This run uses the ASAP7 PDK with modified .lib files. The gates' delay, capacitance and power values were changed, so the results differ from those of the original ASAP7. The other PDK files (.lef, .gds, wire RC) are unchanged.

`src/rtl/i2s_dac_tx.sv`:
```
// i2s_dac_tx
// ----------
// Playback-side I2S transmitter for a WM8731 DAC. The codec is the I2S
// master: BCLK and DACLRCK are inputs. Samples come from the DSP through a
// request/valid handshake into a one-entry buffer. Each sample is sent
// MSB-first on both the left and right channels (mono).
//
// Handshake: o_ready is high while the buffer is empty. A sample is taken
// on any clock edge where i_en & i_dac_valid & o_ready are all high.
// o_request is a one-cycle hint that the DSP should supply the next sample.
// The DSP may also present valid data without a request, as long as
// o_ready is high.
//
// Ports:
//   i_clk         block clock (inverted AUD_BCLK: rising i_clk = falling BCLK)
//   i_rst         asynchronous active-high reset
//   i_en          playback enable; 0 forces IDLE and flushes the buffer
//   i_daclrck     codec DACLRCK (0 = left, 1 = right)
//   i_dac_data    DATA_W-bit two's-complement sample
//   i_dac_valid   i_dac_data is valid this cycle
//   o_ready       buffer empty
//   o_request     one-cycle pulse asking for the next sample
//   o_aud_dacdat  registered serial data to the codec
//   o_underrun    sticky: a left frame started with an empty buffer
//   o_dbg_state   current FSM state (0 IDLE, 1 WAIT, 2 SEND_L, 3 SEND_R)
module i2s_dac_tx #(
    parameter int DATA_W = 16,
    parameter int BCNT_W = 5
) (
    input  logic              i_clk,
    input  logic              i_rst,
    input  logic              i_en,
    input  logic              i_daclrck,
    input  logic [DATA_W-1:0] i_dac_data,
    input  logic              i_dac_valid,
    output logic              o_ready,
    output logic              o_request,
    output logic              o_aud_dacdat,
    output logic              o_underrun,
    output logic [1:0]        o_dbg_state
);

    typedef enum logic [1:0] {
        ST_IDLE   = 2'd0,
        ST_WAIT   = 2'd1,
        ST_SEND_L = 2'd2,
        ST_SEND_R = 2'd3
    } state_t;

    localparam logic [BCNT_W-1:0] BCNT_LAST = BCNT_W'(DATA_W - 1);
    localparam logic [BCNT_W-1:0] BCNT_SAT  = BCNT_W'(DATA_W);

    state_t              state_q, state_d;
    logic                lrck_q, lrck_d;
    logic [DATA_W-1:0]   buf_q, buf_d;
    logic                buf_full_q, buf_full_d;
    logic [DATA_W-1:0]   shift_q, shift_d;
    logic [DATA_W-1:0]   copy_q, copy_d;
    logic [BCNT_W-1:0]   bcnt_q, bcnt_d;
    logic                dacdat_q, dacdat_d;
    logic                request_q, request_d;
    logic                underrun_q, underrun_d;

    logic                le;
    logic                re;
    logic                sending;
    logic                load_l;
    logic                load_r;
    logic                accept;
    logic [DATA_W-1:0]   word;

    // Channel edges from the registered LRCK copy.
    assign le      = lrck_q & ~i_daclrck;
    assign re      = ~lrck_q & i_daclrck;
    assign sending = (state_q == ST_SEND_L) || (state_q == ST_SEND_R);
    assign load_l  = i_en & le & (state_q != ST_IDLE);
    assign load_r  = i_en & re & sending;
    assign accept  = i_en & i_dac_valid & ~buf_full_q;
    // An empty buffer at the left edge sends a silent frame.
    assign word    = buf_full_q ? buf_q : '0;

    // ---------------- state register ----------------
    always_ff @(posedge i_clk or posedge i_rst) begin
        if (i_rst) begin
            state_q <= ST_IDLE;
        end else begin
            state_q <= state_d;
        end
    end

    // ---------------- next-state logic ----------------
    always_comb begin
        state_d = state_q;
        if (!i_en) begin
            state_d = ST_IDLE;
        end else begin
            case (state_q)
                ST_IDLE:   state_d = ST_WAIT;
                ST_WAIT:   if (le) state_d = ST_SEND_L;
                ST_SEND_L,
                ST_SEND_R: begin
                    // A new edge abandons any unsent bits of a short half-frame.
                    if (le)      state_d = ST_SEND_L;
                    else if (re) state_d = ST_SEND_R;
                end
                default:   state_d = ST_IDLE;
            endcase
        end
    end

    // ---------------- output / datapath logic ----------------
    always_comb begin
        lrck_d     = i_daclrck;
        buf_d      = buf_q;
        buf_full_d = buf_full_q;
        shift_d    = shift_q;
        copy_d     = copy_q;
        bcnt_d     = bcnt_q;
        dacdat_d   = 1'b0;
        request_d  = 1'b0;
        underrun_d = underrun_q;

        if (!i_en) begin
            buf_d      = '0;
            buf_full_d = 1'b0;
            shift_d    = '0;
            copy_d     = '0;
            bcnt_d     = '0;
            underrun_d = 1'b0;
        end else begin
            // Acceptance is evaluated against the old buffer state, so a
            // sample arriving on the left edge stays for the next frame.
            if (accept) begin
                buf_d      = i_dac_data;
                buf_full_d = 1'b1;
            end

            if (state_q == ST_IDLE) begin
                request_d = 1'b1;  // prefill request on enabling
            end else if (load_l) begin
                copy_d    = word;
                shift_d   = word << 1;
                dacdat_d  = word[DATA_W-1];
                bcnt_d    = '0;
                request_d = 1'b1;
                if (buf_full_q) begin
                    buf_d      = '0;
                    buf_full_d = 1'b0;
                end else begin
                    underrun_d = 1'b1;
                end
            end else if (load_r) begin
                shift_d  = copy_q << 1;
                dacdat_d = copy_q[DATA_W-1];
                bcnt_d   = '0;
            end else if (sending) begin
                // bcnt_q counts bits already sent after the MSB.
                if (bcnt_q < BCNT_LAST) begin
                    dacdat_d = shift_q[DATA_W-1];
                end
                shift_d = shift_q << 1;
                if (bcnt_q != BCNT_SAT) begin
                    bcnt_d = bcnt_q + 1'b1;
                end
            end
        end
    end

    always_ff @(posedge i_clk or posedge i_rst) begin
        if (i_rst) begin
            lrck_q     <= 1'b1;
            buf_q      <= '0;
            buf_full_q <= 1'b0;
            shift_q    <= '0;
            copy_q     <= '0;
            bcnt_q     <= '0;
            dacdat_q   <= 1'b0;
            request_q  <= 1'b0;
            underrun_q <= 1'b0;
        end else begin
            lrck_q     <= lrck_d;
            buf_q      <= buf_d;
            buf_full_q <= buf_full_d;
            shift_q    <= shift_d;
            copy_q     <= copy_d;
            bcnt_q     <= bcnt_d;
            dacdat_q   <= dacdat_d;
            request_q  <= request_d;
            underrun_q <= underrun_d;
        end
    end

    assign o_ready      = ~buf_full_q;
    assign o_request    = request_q;
    assign o_aud_dacdat = dacdat_q;
    assign o_underrun   = underrun_q;
    assign o_dbg_state  = state_q;

endmodule

```
`config.mk`:
```
export PLATFORM = asap7
export DESIGN_NAME = i2s_dac_tx
export DESIGN_NICKNAME = d
export VERILOG_FILES = /design/src/rtl/i2s_dac_tx.sv
export SDC_FILE = /design/constraint.sdc
export NUM_CORES = 1
export LEC_CHECK = 0
export BC_NLDM_LIB_FILES = /design/modified/asap7sc7p5t_AO_RVT_FF_nldm_211120.lib /design/modified/asap7sc7p5t_INVBUF_RVT_FF_nldm_220122.lib /design/modified/asap7sc7p5t_OA_RVT_FF_nldm_211120.lib /design/modified/asap7sc7p5t_SIMPLE_RVT_FF_nldm_211120.lib /design/modified/asap7sc7p5t_SEQ_RVT_FF_nldm_220123.lib
export BUFFER_PORTS_ARGS = -buffer_cell BUFx2_ASAP7_75t_R
export CAP_MARGIN = 0
export CORE_UTILIZATION = 56
export CORNER = BC
export CTS_CLUSTER_SIZE = 40
export DETAILED_ROUTE_END_ITERATION = 16
export PLACE_DENSITY = 0.88
export SETUP_SLACK_MARGIN = 40.0
export SYNTH_ARGS = -nofsm -noshare
export SYNTH_HDL_FRONTEND = slang
export SYNTH_SLANG_ARGS = --single-unit
```
`constraint.sdc`:
```
# times in ps, capacitances in fF
create_clock -name i_clk -period 495 [get_ports i_clk]
set_clock_uncertainty 10 [all_clocks]
set_input_delay 24.75 -clock i_clk [delete_from_list [all_inputs] [get_ports i_clk]]
set_output_delay 24.75 -clock i_clk [all_outputs]
set_load 5 [all_outputs]
```
`asap7_excerpts/config.mk`:
```
# From asap7/config.mk (excerpt)
# A value set with ?= is a default, which the design's own settings replace.
export DONT_USE_CELLS          = *x1p*_ASAP7* *xp*_ASAP7*
export DONT_USE_CELLS          += SDF* ICG*
export IO_PLACER_H             ?= M4
export IO_PLACER_V             ?= M5
export PLACE_DENSITY ?= 0.60
export MIN_ROUTING_LAYER       ?= M2
export MIN_CLK_ROUTING_LAYER   ?= M4
export MAX_ROUTING_LAYER       ?= M7
```
`asap7_excerpts/tech.lef`:
```
# From asap7/lef/asap7_tech_1x_201209.lef (excerpt)
LAYER M2
  TYPE ROUTING ;
  DIRECTION HORIZONTAL ;
  WIDTH 0.018 ;
  PITCH 0.045 0.036 ;
END M2
LAYER M3
  TYPE ROUTING ;
  DIRECTION VERTICAL ;
  PITCH 0.036 ;
  WIDTH 0.018 ;
END M3
LAYER M4
  TYPE ROUTING ;
  DIRECTION HORIZONTAL ;
  PITCH 0.048 ;
  WIDTH 0.024 ;
END M4
LAYER M5
  TYPE ROUTING ;
  DIRECTION VERTICAL ;
  PITCH 0.048 ;
  WIDTH 0.024 ;
END M5
LAYER M6
  TYPE ROUTING ;
  DIRECTION HORIZONTAL ;
  PITCH 0.064 ;
  WIDTH 0.032 ;
END M6
LAYER M7
  TYPE ROUTING ;
  DIRECTION VERTICAL ;
  PITCH 0.064 ;
  WIDTH 0.032 ;
  TYPE ROUTING ;
  DIRECTION VERTICAL ;
END M7
# From asap7/lef/asap7sc7p5t_28_R_1x_220121a.lef (excerpt)
SITE asap7sc7p5t
  CLASS CORE ;
  SIZE 0.054 BY 0.270 ;
END asap7sc7p5t
```
`asap7_excerpts/setRC.tcl`:
```
# From asap7/setRC.tcl (excerpt)
# kohm/um and fF/um, for estimates until the routed wires are extracted.
set_layer_rc -layer M2 -resistance 4.62311E-02 -capacitance 1.84542E-01
set_layer_rc -layer M3 -resistance 3.63251E-02 -capacitance 1.53955E-01
set_layer_rc -layer M4 -resistance 2.03083E-02 -capacitance 1.89434E-01
set_layer_rc -layer M5 -resistance 1.93005E-02 -capacitance 1.71593E-01
set_layer_rc -layer M6 -resistance 1.18619E-02 -capacitance 1.76146E-01
set_layer_rc -layer M7 -resistance 1.25311E-02 -capacitance 1.47030E-01
set_wire_rc -signal -resistance 3.23151E-02 -capacitance 1.73323E-01
set_wire_rc -clock -resistance 5.13971E-02 -capacitance 1.44549E-01
```
`asap7_excerpts/modified/cells.lib`:
```
/* Modified .lib (not the original ASAP7 values) */
/* An excerpt, not the whole library; the values are the modified ones that the flow read. Cells:
   for some kinds of gate, the type with the most instances after synthesis (run 1). It also covers
   part of the worst setup path after layout (run 1). Some of that path's arcs have their delay
   table, with only the index points near the path's slews and loads. Of an arc's conditions, only
   those that set its delay on the path are kept. The other tables are samples, cut to their first
   index points. All files have the units and conditions of the first. Everything else is left out.
   */
/* /design/modified/asap7sc7p5t_AO_RVT_FF_nldm_211120.lib (modified) */
library (asap7sc7p5t_AO_RVT_FF_nldm_211120) {
  delay_model : table_lookup;
  capacitive_load_unit (1,ff);
  leakage_power_unit : "1pW";
  time_unit : "1ps";
  voltage_unit : "1V";
  nom_voltage : 0.77;
  lu_table_template (delay_template_7x7_x1) {
    variable_1 : input_net_transition;
    variable_2 : total_output_net_capacitance;
  }
  power_lut_template (power_template_7x7_x1) {
    variable_1 : input_transition_time;
    variable_2 : total_output_net_capacitance;
  }
  cell (AO211x2_ASAP7_75t_R) {
    area : 0.23328;
    pin (Y) {
      direction : output;
      function : "(A1 * A2) + (B) + (C)";
      timing () {
        related_pin : "C";
        timing_sense : positive_unate;
        timing_type : combinational;
        when : "(A1 * !A2 * !B)";
        cell_fall (delay_template_7x7_x1) {
          index_1 ("40, 80, 160");
          index_2 ("1.44, 2.88, 5.76, 11.52");
          values ( \
            "25.1735, 27.863, 32.2931, 40.0977", \
            "30.7694, 33.5004, 37.9572, 45.7582", \
            "37.7543, 40.7853, 45.4268, 53.2561" \
          );
        }
      }
    }
    pin (A1) {
      direction : input;
      capacitance : 0.98905;
      rise_capacitance : 0.973634;
      fall_capacitance : 0.98905;
    }
    pin (A2) {
      direction : input;
      capacitance : 0.937217;
      rise_capacitance : 0.928316;
      fall_capacitance : 0.937217;
    }
    pin (B) {
      direction : input;
      capacitance : 0.894746;
      rise_capacitance : 0.879583;
      fall_capacitance : 0.894746;
    }
    pin (C) {
      direction : input;
      capacitance : 0.934624;
      rise_capacitance : 0.934624;
      fall_capacitance : 0.932635;
    }
  }
  cell (AO21x1_ASAP7_75t_R) {
    area : 0.08748;
    leakage_power () {
      value : 52.4897;
    }
    pin (Y) {
      direction : output;
      function : "(A1 * A2) + (B)";
      internal_power () {
        related_pin : "B";
        when : "(!A1 * !A2)";
        rise_power (power_template_7x7_x1) {
          index_1 ("5, 10, 20");
          index_2 ("0.72, 1.44, 2.88");
          values ( \
            "0.102142, 0.106947, 0.111114", \
            "0.0972372, 0.101191, 0.105504", \
            "0.0943656, 0.0979498, 0.102505" \
          );
        }
      }
    }
    pin (A1) {
      direction : input;
      capacitance : 0.613808;
      rise_capacitance : 0.613808;
      fall_capacitance : 0.605481;
    }
    pin (A2) {
      direction : input;
      capacitance : 0.627831;
      rise_capacitance : 0.627831;
      fall_capacitance : 0.627661;
    }
    pin (B) {
      direction : input;
      capacitance : 0.628118;
      rise_capacitance : 0.62055;
      fall_capacitance : 0.628118;
    }
  }
}
/* /design/modified/asap7sc7p5t_INVBUF_RVT_FF_nldm_220122.lib (modified) */
library (asap7sc7p5t_INVBUF_RVT_FF_nldm_211120) {
  lu_table_template (delay_template_7x7_x1) {
    variable_1 : input_net_transition;
    variable_2 : total_output_net_capacitance;
  }
  cell (BUFx2_ASAP7_75t_R) {
    area : 0.0729;
    leakage_power () {
      value : 63.4944;
    }
    pin (Y) {
      direction : output;
      function : "A";
      timing () {
        related_pin : "A";
        timing_sense : positive_unate;
        timing_type : combinational;
        cell_rise (delay_template_7x7_x1) {
          index_1 ("5, 10, 20");
          index_2 ("1.44, 2.88");
          values ( \
            "15.9129, 18.7808", \
            "17.825, 20.6856", \
            "21.2135, 24.0562" \
          );
        }
      }
    }
    pin (A) {
      direction : input;
      capacitance : 0.530879;
      rise_capacitance : 0.530879;
      fall_capacitance : 0.53057;
    }
  }
  cell (INVx1_ASAP7_75t_R) {
    area : 0.04374;
    leakage_power () {
      value : 32.9424;
    }
    pin (Y) {
      direction : output;
      function : "!A";
      timing () {
        related_pin : "A";
        timing_sense : negative_unate;
        timing_type : combinational;
        cell_rise (delay_template_7x7_x1) {
          index_1 ("5, 10");
          index_2 ("0.72, 1.44");
          values ( \
            "7.97949, 11.0136", \
            "10.2503, 13.5972" \
          );
        }
      }
    }
    pin (A) {
      direction : input;
      capacitance : 0.670042;
      rise_capacitance : 0.670004;
      fall_capacitance : 0.670042;
    }
  }
}
/* /design/modified/asap7sc7p5t_OA_RVT_FF_nldm_211120.lib (modified) */
library (asap7sc7p5t_OA_RVT_FF_nldm_211120) {
  lu_table_template (delay_template_7x7_x1) {
    variable_1 : input_net_transition;
    variable_2 : total_output_net_capacitance;
  }
  power_lut_template (power_template_7x7_x1) {
    variable_1 : input_transition_time;
    variable_2 : total_output_net_capacitance;
  }
  cell (OA211x2_ASAP7_75t_R) {
    area : 0.11664;
    leakage_power () {
      value : 109.87;
    }
    pin (Y) {
      direction : output;
      function : "(A1 * B * C) + (A2 * B * C)";
      internal_power () {
        related_pin : "C";
        when : "(!A1 * A2 * B)";
        rise_power (power_template_7x7_x1) {
          index_1 ("5, 10");
          index_2 ("1.44, 2.88");
          values ( \
            "0.237034, 0.24323", \
            "0.234835, 0.240822" \
          );
        }
      }
    }
    pin (A1) {
      direction : input;
      capacitance : 0.38964;
      rise_capacitance : 0.38638;
      fall_capacitance : 0.38964;
    }
    pin (A2) {
      direction : input;
      capacitance : 0.410702;
      rise_capacitance : 0.410448;
      fall_capacitance : 0.410702;
    }
    pin (B) {
      direction : input;
      capacitance : 0.314652;
      rise_capacitance : 0.314652;
      fall_capacitance : 0.30981;
    }
    pin (C) {
      direction : input;
      capacitance : 0.322028;
      rise_capacitance : 0.322028;
      fall_capacitance : 0.316182;
    }
  }
  cell (OA22x2_ASAP7_75t_R) {
    area : 0.1458;
    pin (Y) {
      direction : output;
      function : "(A1 * B1) + (A1 * B2) + (A2 * B1) + (A2 * B2)";
      timing () {
        related_pin : "B1";
        timing_sense : positive_unate;
        timing_type : combinational;
        when : "(A1 * A2 * !B2)";
        cell_fall (delay_template_7x7_x1) {
          index_1 ("80, 160, 320");
          index_2 ("1.44, 2.88, 5.76");
          values ( \
            "33.3198, 36.0846, 40.5479", \
            "42.5637, 45.555, 50.2461", \
            "56.6352, 59.9617, 65.0231" \
          );
        }
      }
    }
    pin (A1) {
      direction : input;
      capacitance : 0.439786;
      rise_capacitance : 0.434282;
      fall_capacitance : 0.439786;
    }
    pin (A2) {
      direction : input;
      capacitance : 0.467706;
      rise_capacitance : 0.467487;
      fall_capacitance : 0.467706;
    }
    pin (B1) {
      direction : input;
      capacitance : 0.405506;
      rise_capacitance : 0.405506;
      fall_capacitance : 0.405258;
    }
    pin (B2) {
      direction : input;
      capacitance : 0.445108;
      rise_capacitance : 0.445108;
      fall_capacitance : 0.440367;
    }
  }
  cell (OAI21x1_ASAP7_75t_R) {
    area : 0.11664;
    pin (Y) {
      direction : output;
      function : "(!A1 * !A2) + (!B)";
      timing () {
        related_pin : "B";
        timing_sense : negative_unate;
        timing_type : combinational;
        when : "(!A1 * A2)";
        cell_rise (delay_template_7x7_x1) {
          index_1 ("5, 10, 20");
          index_2 ("0.72, 1.44, 2.88");
          values ( \
            "4.65076, 5.71047, 7.80022", \
            "5.94347, 7.28982, 9.51922", \
            "7.73449, 9.56575, 12.4786" \
          );
        }
      }
    }
    pin (A1) {
      direction : input;
      capacitance : 0.892231;
      rise_capacitance : 0.892231;
      fall_capacitance : 0.881942;
    }
    pin (A2) {
      direction : input;
      capacitance : 0.776822;
      rise_capacitance : 0.775879;
      fall_capacitance : 0.776822;
    }
    pin (B) {
      direction : input;
      capacitance : 0.992801;
      rise_capacitance : 0.992354;
      fall_capacitance : 0.992801;
    }
  }
}
/* /design/modified/asap7sc7p5t_SIMPLE_RVT_FF_nldm_211120.lib (modified) */
library (asap7sc7p5t_SIMPLE_RVT_FF_nldm_250407) {
  lu_table_template (delay_template_7x7) {
    variable_1 : input_net_transition;
    variable_2 : total_output_net_capacitance;
  }
  cell (AND4x1_ASAP7_75t_R) {
    area : 0.10206;
    cell_leakage_power : 47.4622;
    leakage_power () {
      value : 47.4622;
    }
    pin (Y) {
      direction : output;
      function : "(A * B * C * D)";
      timing () {
        related_pin : "A";
        timing_sense : positive_unate;
        timing_type : combinational;
        cell_rise (delay_template_7x7) {
          index_1 ("5, 10, 20");
          index_2 ("0.72, 1.44, 2.88");
          values ( \
            "28.5515, 32.8794, 40.1445", \
            "30.2878, 34.6138, 41.8608", \
            "34.1746, 38.481, 45.7061" \
          );
        }
      }
    }
    pin (A) {
      direction : input;
      capacitance : 0.710197;
      rise_capacitance : 0.708899;
      fall_capacitance : 0.710197;
    }
    pin (B) {
      direction : input;
      capacitance : 0.662968;
      rise_capacitance : 0.662968;
      fall_capacitance : 0.651581;
    }
    pin (C) {
      direction : input;
      capacitance : 0.66108;
      rise_capacitance : 0.66108;
      fall_capacitance : 0.648683;
    }
    pin (D) {
      direction : input;
      capacitance : 0.68046;
      rise_capacitance : 0.68046;
      fall_capacitance : 0.667276;
    }
  }
  cell (NAND2x1_ASAP7_75t_R) {
    area : 0.08748;
    cell_leakage_power : 35.7812;
    leakage_power () {
      value : 35.7812;
    }
    pin (Y) {
      direction : output;
      function : "(!A) + (!B)";
      timing () {
        related_pin : "A";
        timing_sense : negative_unate;
        timing_type : combinational;
        cell_rise (delay_template_7x7) {
          index_1 ("5, 10");
          index_2 ("0.72, 1.44");
          values ( \
            "6.9019, 8.68391", \
            "8.36064, 10.1533" \
          );
        }
      }
    }
    pin (A) {
      direction : input;
      capacitance : 0.949502;
      rise_capacitance : 0.949502;
      fall_capacitance : 0.919873;
    }
    pin (B) {
      direction : input;
      capacitance : 0.950884;
      rise_capacitance : 0.949467;
      fall_capacitance : 0.950884;
    }
  }
  cell (NOR2x1_ASAP7_75t_R) {
    area : 0.08748;
    cell_leakage_power : 27.065;
    leakage_power () {
      value : 27.065;
    }
    pin (Y) {
      direction : output;
      function : "(!A * !B)";
      timing () {
        related_pin : "A";
        timing_sense : negative_unate;
        timing_type : combinational;
        cell_rise (delay_template_7x7) {
          index_1 ("5, 10, 20");
          index_2 ("0.72, 1.44, 2.88");
          values ( \
            "9.47291, 12.1103, 17.2688", \
            "11.1745, 13.896, 19.0803", \
            "13.3666, 16.6115, 22.372" \
          );
        }
      }
    }
    pin (A) {
      direction : input;
      capacitance : 0.806186;
      rise_capacitance : 0.779035;
      fall_capacitance : 0.806186;
    }
    pin (B) {
      direction : input;
      capacitance : 0.817101;
      rise_capacitance : 0.817101;
      fall_capacitance : 0.81565;
    }
  }
  cell (OR3x1_ASAP7_75t_R) {
    area : 0.08748;
    cell_leakage_power : 71.3506;
    leakage_power () {
      value : 71.3506;
    }
    pin (Y) {
      direction : output;
      function : "(A) + (B) + (C)";
      timing () {
        related_pin : "C";
        timing_sense : positive_unate;
        timing_type : combinational;
        cell_fall (delay_template_7x7) {
          index_1 ("10, 20, 40");
          index_2 ("23.04, 46.08");
          values ( \
            "72.9875, 124.612", \
            "74.6282, 126.262", \
            "77.4757, 129.104" \
          );
        }
      }
    }
    pin (A) {
      direction : input;
      capacitance : 0.575252;
      rise_capacitance : 0.575252;
      fall_capacitance : 0.574171;
    }
    pin (B) {
      direction : input;
      capacitance : 0.539605;
      rise_capacitance : 0.529285;
      fall_capacitance : 0.539605;
    }
    pin (C) {
      direction : input;
      capacitance : 0.568716;
      rise_capacitance : 0.557183;
      fall_capacitance : 0.568716;
    }
  }
  cell (TIEHIx1_ASAP7_75t_R) {
    area : 0.04374;
    cell_leakage_power : 0.475665;
    leakage_power () {
      value : 0.475665;
    }
    pin (H) {
      direction : output;
      function : "1";
    }
  }
}
/* /design/modified/asap7sc7p5t_SEQ_RVT_FF_nldm_220123.lib (modified) */
library (asap7sc7p5t_SEQ_RVT_FF_nldm_220123) {
  lu_table_template (delay_template_7x7) {
    variable_1 : input_net_transition;
    variable_2 : total_output_net_capacitance;
  }
  power_lut_template (passive_power_template_7x1) {
    variable_1 : input_transition_time;
  }
  cell (DFFASRHQNx1_ASAP7_75t_R) {
    area : 0.37908;
    leakage_power () {
      value : 143.003;
    }
    pin (QN) {
      direction : output;
      function : "IQN";
      timing () {
        related_pin : "CLK";
        timing_sense : non_unate;
        timing_type : rising_edge;
        cell_fall (delay_template_7x7) {
          index_1 ("20, 40");
          index_2 ("5.76, 11.52");
          values ( \
            "97.7753, 122.783", \
            "104.449, 129.472" \
          );
        }
      }
    }
    pin (CLK) {
      direction : input;
      capacitance : 0.392459;
      rise_capacitance : 0.392459;
      fall_capacitance : 0.392307;
      internal_power () {
        when : "(!D * !RESETN * !SETN * !QN)";
        rise_power (passive_power_template_7x1) {
          index_1 ("5, 10, 20");
          values ( \
            "0.291015, 0.286804, 0.282726" \
          );
        }
      }
    }
    pin (D) {
      direction : input;
      capacitance : 0.486275;
      rise_capacitance : 0.486275;
      fall_capacitance : 0.483999;
    }
    pin (RESETN) {
      direction : input;
      capacitance : 0.626269;
      rise_capacitance : 0.626269;
      fall_capacitance : 0.624236;
    }
    pin (SETN) {
      direction : input;
      capacitance : 0.908279;
      rise_capacitance : 0.906446;
      fall_capacitance : 0.908279;
    }
    ff (IQN,IQNN) {
      clear : "!SETN";
      clocked_on : "CLK";
      next_state : "!D";
      preset : "!RESETN";
    }
  }
}
```
The following results are with the modified .lib, not the original.
; Use of the excerpt's cells after synthesis (run 1)
[synth_cell_usage]
columns = lib_cell, count, total_area_um2
row1 = DFFASRHQNx1, 59, 22.366
row2 = AO21x1, 35, 3.062
row3 = OA211x2, 21, 2.449
row4 = NAND2x1, 19, 1.662
row5 = BUFx2, 18, 1.312
row6 = INVx1, 16, 0.700
row7 = OAI21x1, 15, 1.750
row8 = OA22x2, 14, 2.041
row9 = NOR2x1, 5, 0.437
row10 = AND4x1, 4, 0.408
row11 = OR3x1, 4, 0.350
row12 = AO211x2, 1, 0.233
row13 = TIEHIx1, 1, 0.044
row14 = types not in the excerpt (18), 73, 8.340
row15 = total, 285, 45.154

; Slew, load and delay along the final worst setup path (run 1)
; With extracted wires. A load is pins plus wire; the timer also models wire resistance, so a delay can differ from the table's value at that load.
[layout_path_start]
path_type = reg-to-reg
launch_clk_at_ps = 53.5
[layout_path_arcs]
columns = lib_cell, pins, edges, input_wire_delay_ps, input_slew_ps, fanout, load_fF, arc_delay_ps, out_arrival_ps
row1 = DFFASRHQNx1, CLK to QN, rise to fall, 0.0, 23.7, 9, 8.05, 108.6, 162.1
row2 = AO211x2, C to Y, fall to fall, 0.7, 86.0, 5, 3.54, 34.9, 197.7
row3 = OR3x1, C to Y, fall to fall, 0.4, 15.7, 33, 27.51, 78.0, 276.1
row4 = OA22x2, B1 to Y, fall to fall, 10.7, 151.0, 1, 1.22, 41.0, 327.9
row5 = OAI21x1, B to Y, fall to rise, 0.1, 11.2, 1, 0.70, 6.1, 334.1
[layout_capture]
t_arrival_ps = 334.2
t_required_ps = 519.5
path_slack_ps = 185.3

The following results are with the modified .lib, not the original.
==> reports/metrics.yaml, run 1 <==
die:
  ios: 27
  initial_core_util: 0.587
  die_h_microns: 11.0
  core_area_sq_um: 77.0
  die_w_microns: 11.0
  rows: 32
  dieArea_sq_um: 121
placed_design:
  dpl.cell_count: 397
  portBuffers: 26
  hpwl_microns: 483
  place_ws_ps: 194
  dpl_cell_area_sq_um: 48.4
  place.gp.congestion: 0.548
layout:
  final-seq-area_sq_um: 22.4
  drive_gt1_frac: 0.392
  multi_input_area_sq_um: 18.8
  diodes: 0
  nets: 410
  fillCellCount: 383
  final_area_sq_um: 53.1
  synthToLayoutAreaGrowth_pct: 17.6
  layoutNonFillerInstCount: 457
sta:
  clock.fmax_mhz: 3230
  worst_slack_ps: 185
  drv_slew: 0
  min_period_ps: 310
  worst_slew_pin_slew_ps: 245
  finalSetupTns_ps: 0
  finalHoldViolCount: 0
  setup_violations: 0
  rsz0062_at_grt: "false"
  slew_headroom: 0.234
  period_share: 0.626
drt:
  vias: 3155
  drc_errors: 0
  ant_nets: 0
  vias_per_cell: 6.90
  first_iter_violations: 133
  drt-pass1-iter-count: 4
  post_drt_wl_per_cell_microns: 1.76
  routed_wl_microns: 806
logic_synthesis:
  yosysMostFrequentCell: "DFFASRHQNx1"
  yosysSeqAreaShare: 0.495
  yosys_warnings: 1
  synth_area_sq_um: 45.2
  synth_area_leader_cell: "DFFASRHQNx1"
  synth.cells.most_frequent: "DFFASRHQNx1 (59), AO21x1 (35), OA211x2 (21)"
  synth.distinct_cells: 31
  synthArstFlopShare: 1.00
  synthCells: 285
  synthTopCellsByArea: "DFFASRHQNx1 (50%), AO21x1 (6.8%), OAI22x1 (5.5%), OA211x2 (5.4%), OA22x2 (4.5%)"
  synth_top_area_share: 0.495
  synth_top_flop_cell: "DFFASRHQNx1"
  avgSynthCellArea_sq_um: 0.158
  ys_seq_elements: 59
worst_setup_path:
  r2r-start: "lrck_q"
  reg2reg_to: "shift_q[9]"
  crit_fanout: 33
  crit_type: "flip-flop to flip-flop"
  cp.required_ps: 519
  arrival_ps: 334
  cp-end-kind: "flip-flop"
  worst_setup_path_start_kind: "flip-flop"
  reg2reg_slack_ps: 185
  r2r_cells: 4
grt:
  grt_pass1_vias: 2914
  overflow: 0
  grt_usage: 0.0865
  grt_pass1_wl_microns: 1360
  grt_max_degree: 60
clocking:
  cts_made_buffers: 9
  holdBufCountCts: 38
  cts_tree: "done"
  clk_pin_slew_worst_paths_ps: 24
  cts_root_buf: "BUFx2"
  clk_latency_ps: 54
  clock_sinks: 59
  cts_setup_buffers: 0
  clock_path_buffers: 2
  cts-resized-gates: 0
  htree_levels: 3
power_and_ir_drop:
  peakVddDrop_mv: 1.25
  p_per_area_nw_per_um2: 5660
  power_uw: 300
  power_leakage_nw: 18.4
hold_path:
  min_path_cells: 4
  hp-class: "primary input to flip-flop"
  min_to: "buf_q[14]"
  worstHoldStart: "i_dac_data[14]"
run_status:
  status: "complete, no violations"
job:
  maxCapViolations: 0
[layer usage]
metal	wire, microns	up-vias	part of all wire	global-route usage
M1	-	1154	-	-
M2	274	1743	0.34	0.198
M3	423	229	0.52	0.174
M4	84	27	0.10	0.0231
M5	23	2	0.029	0.0288
M6	0	0	0	0
M7	0	-	0	0
[state kept, by name, summed over array words and instances, names as in the netlist]
signal and flops:
buf_q 16, copy_q 16, shift_q 15, bcnt_q 5, o_dbg_state 2, buf_full_q 1, lrck_q 1, o_aud_dacdat 1
o_request 1, o_underrun 1
[critical path: stages, from the launching register on]
cell and delay [ps]:
DFFASRHQNx1 109, AO211x2 35, OR3x1 78, OA22x2 41
OAI21x1 6
[metrics by stage]
step                 util  hold slack, ps
floorplan               -           -1.30
global placement    0.629            28.6
detailed placement  0.629            29.8
CTS                 0.683           0.309
global route        0.690           0.114
finish              0.690            2.42
[report_power, final]
group | leakage (nW) | internal, mW | switching [mW]
sequential | 4.54 | 0.101 | 0.00789
combinational | 13.2 | 0.0304 | 0.0298
clock | 0.746 | 0.0766 | 0.0545
total | 18.4 | 0.208 | 0.0922
[cells in the final DEF, fill, tap and decap left out, types with 5 or more instances in the layout]
cell | netlist | final
OA21x2 | 16 | 16
NOR2x1 | 5 | 5
OA22x2 | 14 | 14
NAND2x1 | 19 | 19
DFFASRHQNx1 | 59 | 59
OAI22x1 | 17 | 17
INVx1 | 16 | 15
TIEHIx1 | 1 | 59
AO21x1 | 35 | 35
BUFx2 | 18 | 82
OA211x2 | 21 | 21
OAI21x1 | 15 | 15
[cell type report]
type | instances | area share
tie | 59 | 0.0486
multi-input combinational | 171 | 0.354
tap | 64 | 0.0351
inverter | 17 | 0.0148
clock buffer | 15 | 0.0266
sequential | 59 | 0.421
timing repair buffer | 72 | 0.0991
[cell families (layout without fill, tap and decap cells)]
kind of cell           Yosys count  count (layout)  share of synthesized area
AOI/OAI and AO/OA              126             126                      0.321
DFF                             59              59                      0.495
buffers and inverters           54             104                     0.0869
and+or+nand+nor                 45              45                     0.0962
other                            1              59                   0.000969
[worst max-delay path by stage]
stage / start / end / slack, ps
floorplan: buf_full_q / buf_q[1] / 240
global placement: lrck_q / copy_q[14] / 199
detailed placement: lrck_q / copy_q[14] / 194
CTS: lrck_q / shift_q[1] / 190
global route: lrck_q / shift_q[9] / 180
finish: lrck_q / shift_q[9] / 185
Note: power is estimated with default switching activity, not from simulation.
==> run 2, diff against run 1 <==
Settings changed: ABC_AREA from default to 1, CORE_UTILIZATION 56 to 55, PLACE_DENSITY 0.88 to 0.89.
Clock period 495 ps to 260 ps, I/O delays scaled along.
The following results are with the modified .lib, not the original.
==> reports/metrics.yaml, run 2 <==
worst_setup_path:
  cp.required_ps: 284  # -236 ps
  r2r_cells: 6  # +2
  reg2reg_to: "shift_q[2]"
  worst_setup_path_start_kind: "flip-flop"
  arrival_ps: 264  # -71 ps
  crit_type: "flip-flop to flip-flop"
  r2r-start: "lrck_q"
  cp-end-kind: "flip-flop"
  crit_fanout: 10  # -70%
  reg2reg_slack_ps: 20  # -165 ps
die:
  ios: 27  # unchanged
  die_h_microns: 11.6  # +5.3%
  dieArea_sq_um: 134  # +11%
  initial_core_util: 0.560  # -0.0267
  rows: 35  # +9.4%
  core_area_sq_um: 89.8  # +17%
  die_w_microns: 11.6  # +5.3%
drt:
  drt-pass1-iter-count: 4  # unchanged
  vias_per_cell: 6.68  # -3.2%
  vias: 4222  # +34%
  wl_m2_microns: 367  # +34%
  wl_m3_microns: 760  # +80%
  ant_nets: 0  # unchanged
  post_drt_wl_per_cell_microns: 2.11  # +20%
  drc_errors: 0  # unchanged
  first_iter_violations: 61  # -54%
  routed_wl_microns: 1340  # +66%
  dr_wl_m4_microns: 157  # +87%
logic_synthesis:
  synthCells: 366  # +28%
  synthArstFlopShare: 1.00  # unchanged
  synth_top_flop_cell: "DFFASRHQNx1"
  synth_area_leader_cell: "DFFASRHQNx1"
  avgSynthCellArea_sq_um: 0.137  # -13%
  synth_top_area_share: 0.445  # -0.0506
  synth.distinct_cells: 26  # -16%
  synth.cells.most_frequent: "NAND2x1 (81), DFFASRHQNx1 (59), INVx1 (59)"
  synth_area_sq_um: 50.3  # +11%
  yosysMostFrequentCell: "NAND2x1"
  ys_seq_elements: 59  # unchanged
  yosysSeqAreaShare: 0.445  # -0.0506
  yosys_warnings: 1  # unchanged
  synthTopCellsByArea: "DFFASRHQNx1 (44%), NAND2x1 (14%), OAI21x1 (12%), AOI21x1 (7.4%), INVx1 (5.1%)"
sta:
  whs_ps: 3.63  # +1.21 ps
  rsz0062_at_grt: "true"
  worst_slew_pin_slew_ps: 103  # -142 ps
  slew_headroom: 0.679  # +0.445
  finalHoldViolCount: 0  # unchanged
  setup_violations: 0  # unchanged
  period_share: 0.923  # +0.297
  clock.fmax_mhz: 4170  # +29%
  finalSetupTns_ps: 0  # unchanged
  drv_slew: 0  # unchanged
  min_period_ps: 240  # -69.8 ps
placed_design:
  portBuffers: 26  # unchanged
  hpwl_microns: 623  # +29%
  place.gp.congestion: 0.532  # -3.0%
clocking:
  clk_pin_slew_worst_paths_ps: 25  # about the same
  clock_path_buffers: 2  # unchanged
  clk_latency_ps: 55  # about the same
  cts_tree: "done"
  cts_root_buf: "BUFx2"
  clock_sinks: 59  # unchanged
  cts_made_buffers: 9  # unchanged
  htree_levels: 3  # unchanged
layout:
  top_regs: "buf_q (16), copy_q (16), shift_q (15)"
  multi_input_area_sq_um: 25.2  # +34%
  nets: 581  # +42%
  mostFrequentLayoutCells: "BUFx2 (112), NAND2x1 (62), DFFASRHQNx1 (59), TIEHIx1 (59), INVx1 (54)"
  final-seq-area_sq_um: 22.4  # unchanged
  fillCellCount: 316  # -17%
  final_common_cell: "BUFx2"
  synthToLayoutAreaGrowth_pct: 35.8
  diodes: 0  # unchanged
  drive_gt1_frac: 0.375  # -0.0164
grt:
  grt_usage: 0.113  # +0.0269
  grt_pass1_wl_microns: 1940  # +43%
  grt_max_degree: 41  # -32%
  grt_pass1_vias: 3916  # +34%
  overflow: 0  # unchanged
power_and_ir_drop:
  p_per_area_nw_per_um2: 8520  # +51%
  power_uw: 582  # +94%
  power_leakage_nw: 26.1  # +41%
  peakVddDrop_mv: 3.28  # +160%
hold_path:
  worstHoldStart: "i_dac_valid"
  hp-class: "primary input to flip-flop"
  min_path_cells: 6  # +2
  min_to: "buf_q[0]"
job:
  maxCapViolations: 0  # unchanged
run_status:
  status: "complete, no violations"
-- run 2: cell types whose count changed after synthesis, moves of 17 or more --
cell and change:
AO21x1 -19, AOI21x1 +31, INVx1 +43, NAND2x1 +62, NOR2x1 +17, OA211x2 -21
OAI21x1 +35
-- run 2: area by class of cell --
class | instances | area share
tie | 59 | 0.0378
sequential | 59 | 0.327
clock buffer | 13 | 0.0154
inverter | 64 | 0.0461
timing repair buffer | 141 | 0.175
tap | 70 | 0.0299
multi-input combinational | 226 | 0.368
-- run 2: critical path: stages (launching register included) --
cell	delay, ps
DFFASRHQNx1	81
NOR2x2	29
NAND3x1	29
BUFx6f	28
BUFx6f	20
AOI21x1	9
OAI21x1	9
-- run 2: how the worst max path moves through the flow --
stage	endpoint	slack, ps	cells after the start	from
global route	shift_q[15]	17	6	lrck_q
CTS	bcnt_q[1]	33	7	lrck_q
detailed placement	buf_q[7]	21	6	lrck_q
floorplan	buf_q[9]	10	5	buf_full_q
global placement	buf_q[7]	25	6	lrck_q
finish	shift_q[2]	20	6	lrck_q
-- run 2: metrics by stage --
stage | std cells | setup WS, ps | util | instance area [sq um]
2_1_floorplan | 424 | 9.82 | - | 54.7
3_3_place_gp | 514 | 24.8 | 0.642 | 57.6
3_5_place_dp | 514 | 21.2 | 0.642 | 57.6
4_1_cts | 616 | 32.8 | 0.738 | 66.3
5_1_grt | 632 | 17.5 | 0.760 | 68.3
6_report | 632 | 20.1 | 0.760 | 68.3
-- run 2: cell families (layout without fill, tap and decap cells) --
kind of cell | Yosys count | after routing | share of synthesized area
other | 1 | 59 | 0.000870
xor gates and xnor gates | 3 | 3 | 0.00957
AOI/OAI and AO/OA | 101 | 102 | 0.227
buffers and inverters | 81 | 218 | 0.0951
DFF | 59 | 59 | 0.445
and+or+nand+nor | 121 | 121 | 0.223
-- run 2: metal layers --
metal | global-route usage | vias up | part of all wire
M7 | 0 | - | 0
M6 | 0 | 0 | 0
M5 | 0.0292 | 2 | 0.037
M4 | 0.0291 | 57 | 0.12
M3 | 0.255 | 421 | 0.57
M2 | 0.236 | 2280 | 0.27
M1 | - | 1462 | -
-- run 2: power by group --
part	total, mW	internal [mW]	leakage, nW	switching (mW)
Clock	0.204	0.101	0.492	0.103
Combinational	0.188	0.0853	21.1	0.102
Sequential	0.190	0.184	4.51	0.00670
-- run 2: repair_timing --
item	in CTS	in global routing
pin swaps	9	14
hold endpoints to repair	57	4
cloned	3	2
gates resized for setup	24	15
hold buffers	72	4
setup buffers	14	10
setup endpoints to repair	55	57
==> run 3, diff against run 2 <==
Clock period 260 ps to 220 ps, I/O delays scaled along.
The following results are with the modified .lib, not the original.
==> reports/metrics.yaml, run 3 (synthesis gave the netlist of run 2 again) <==
worst_setup_path:
  crit_fanout: 7  # -3
  max_stage_delay_ps: 84  # +2 ps
  cp.required_ps: 245  # -39 ps
  worstPathCellList: "NOR2x2 > AOI21x1 > NAND2x2 > BUFx6f > INVx8 > NAND2x1 > OAI21x1"
  slowest_stage: "DFFASRHQNx1"
  worst_setup_path_start_kind: "flip-flop"
  cp-end-kind: "flip-flop"
  reg2reg_to: "shift_q[8]"
  r2r-start: "lrck_q"
  reg2reg_slack_ps: -22  # -42 ps
  r2r_cells: 7  # +1
  critPathBufInv: 2  # unchanged
  crit_type: "flip-flop to flip-flop"
  arrival_ps: 267  # +3 ps
  crit_family: "flip-flops"
drt:
  ant_nets: 0  # unchanged
  first_iter_violations: 76  # +25%
  drc_errors: 0  # unchanged
  vias_per_cell: 6.55  # -1.9%
  vias: 4206  # -0.38%
  drt-pass1-iter-count: 4  # unchanged
  routed_wl_microns: 1350  # +0.97%
  post_drt_wl_per_cell_microns: 2.10  # -0.60%
sta:
  clock.fmax_mhz: 4130  # -0.81%
  finalSetupTns_ps: -857  # -857 ps
  drv_slew: 0  # unchanged
  setup_violations: 56  # +56
  worst_slew_pin_slew_ps: 62.1  # -40.6 ps
  slew_headroom: 0.806  # +0.127
  rsz0062_at_grt: "true"
  period_share: 1.10  # +0.177
  worst_slack_ps: -21.8  # -41.9 ps
  finalHoldViolCount: 0  # unchanged
  min_period_ps: 242  # +1.95 ps
placed_design:
  place.gp.congestion: 0.532  # +0.11%
  portBuffers: 26  # unchanged
  hpwl_microns: 643  # +3.3%
  place_ws_ps: -8.61  # -29.8 ps
  dpl_cell_area_sq_um: 59.3  # +2.9%
clocking:
  cts_made_buffers: 9  # unchanged
  cts_root_buf: "BUFx2"
  cts_tree: "done"
  htree_levels: 3  # unchanged
  clock_sinks: 59  # unchanged
  clk_pin_slew_worst_paths_ps: 31  # +7 ps
  clock_path_buffers: 2  # unchanged
  clk_latency_ps: 57  # +2 ps
layout:
  diodes: 0  # unchanged
  mostFrequentLayoutCells: "BUFx2 (105), DFFASRHQNx1 (59), TIEHIx1 (59)"
  nets: 588  # +1.2%
  synthToLayoutAreaGrowth_pct: 39.9
  multi_input_area_sq_um: 25.6  # +1.9%
  final_area_sq_um: 70.4  # +3.0%
  final_common_cell: "BUFx2"
  final-seq-area_sq_um: 22.4  # unchanged
  top_regs: "buf_q (16), copy_q (16), shift_q (15)"
  fillCellCount: 268  # -15%
  drive_gt1_frac: 0.406  # +0.0301
power_and_ir_drop:
  power_uw: 806  # +39%
  p_per_area_nw_per_um2: 11500  # +35%
  power_leakage_nw: 27.3  # +4.7%
  peakVddDrop_mv: 3.87  # +18%
hold_path:
  min_to: "lrck_q"
  worstHoldStart: "i_daclrck"
  hp-class: "primary input to flip-flop"
  min_path_cells: 5  # -1
grt:
  overflow: 0  # unchanged
  grt_usage: 0.125  # +0.0119
  grt_max_degree: 19  # -54%
  grt_pass1_vias: 3917  # +0.026%
  grt_pass1_wl_microns: 2100  # +8.4%
die:
  ios: 27  # unchanged
  initial_core_util: 0.560  # unchanged
  core_area_sq_um: 89.8  # unchanged
  die_w_microns: 11.6  # unchanged
  dieArea_sq_um: 134  # unchanged
  rows: 35  # unchanged
  die_h_microns: 11.6  # unchanged
run_status:
  violations: "negative setup slack"
  status: "finished, violations left"
job:
  maxCapViolations: 0  # unchanged
==> run 3: area by class of cell <==
type                    instances  area share
inverters                      64      0.0462
repair buffers                147       0.181
clock inverters                 3     0.00290
clock buffers                  13      0.0201
multi-input cells             226       0.364
flip-flops and latches         59       0.318
tie cells                      59      0.0367
repair inverters                1     0.00207
well taps                      70      0.0290
==> run 3: worst reg2reg max path, stage by stage, from the launching register on <==
cell and delay (ps):
DFFASRHQNx1 84, NOR2x2 26, AOI21x1 24, NAND2x2 18, BUFx6f 24, INVx8 16
NAND2x1 11, OAI21x1 6
==> run 3: worst max-delay path by stage <==
stage / from / to / depth (start not counted)
after floorplan: buf_full_q / buf_q[9] / 5
after global placement: lrck_q / buf_q[7] / 6
after detailed placement: o_dbg_state[1] / bcnt_q[4] / 7
after CTS: lrck_q / bcnt_q[4] / 7
after global routing: lrck_q / shift_q[14] / 7
final: lrck_q / shift_q[8] / 7
==> run 3: metrics by stage <==
| step | utilization | cells | hold WS, ps |
|---|---|---|---|
| after floorplan | - | 424 | -15.1 |
| after global placement | 0.660 | 529 | 4.10 |
| after detailed placement | 0.660 | 529 | 4.07 |
| after CTS | 0.769 | 637 | 1.92 |
| after global routing | 0.783 | 642 | 0.341 |
| final | 0.783 | 642 | 1.19 |
==> run 3: power breakdown <==
| part | internal (mW) | switching [mW] | leakage [nW] |
|---|---|---|---|
| registers | 0.217 | 0.00806 | 4.51 |
| clock network | 0.193 | 0.146 | 0.941 |
| logic | 0.114 | 0.127 | 21.9 |
==> run 3: repair_timing <==
action,in CTS,in global routing
setup buffers,12,4
resized for setup,38,17
setup endpoints to repair,64,64
endpoints found under the hold margin,98,0
pin swaps,27,9
gates cloned,4,1
hold buffers,76,0
==> run 3: routing by layer <==
| layer | wire length [microns] | global-route usage | part of all wire | vias up |
|---|---|---|---|---|
| M3 | 777 | 0.299 | 0.58 | 401 |
| M4 | 162 | 0.0259 | 0.12 | 51 |
| M2 | 366 | 0.247 | 0.27 | 2275 |
| M1 | - | - | - | 1479 |
| M7 | 0 | 0 | 0 | - |
| M5 | 42 | 0.0305 | 0.031 | 0 |
| M6 | 0 | 0 | 0 | 0 |
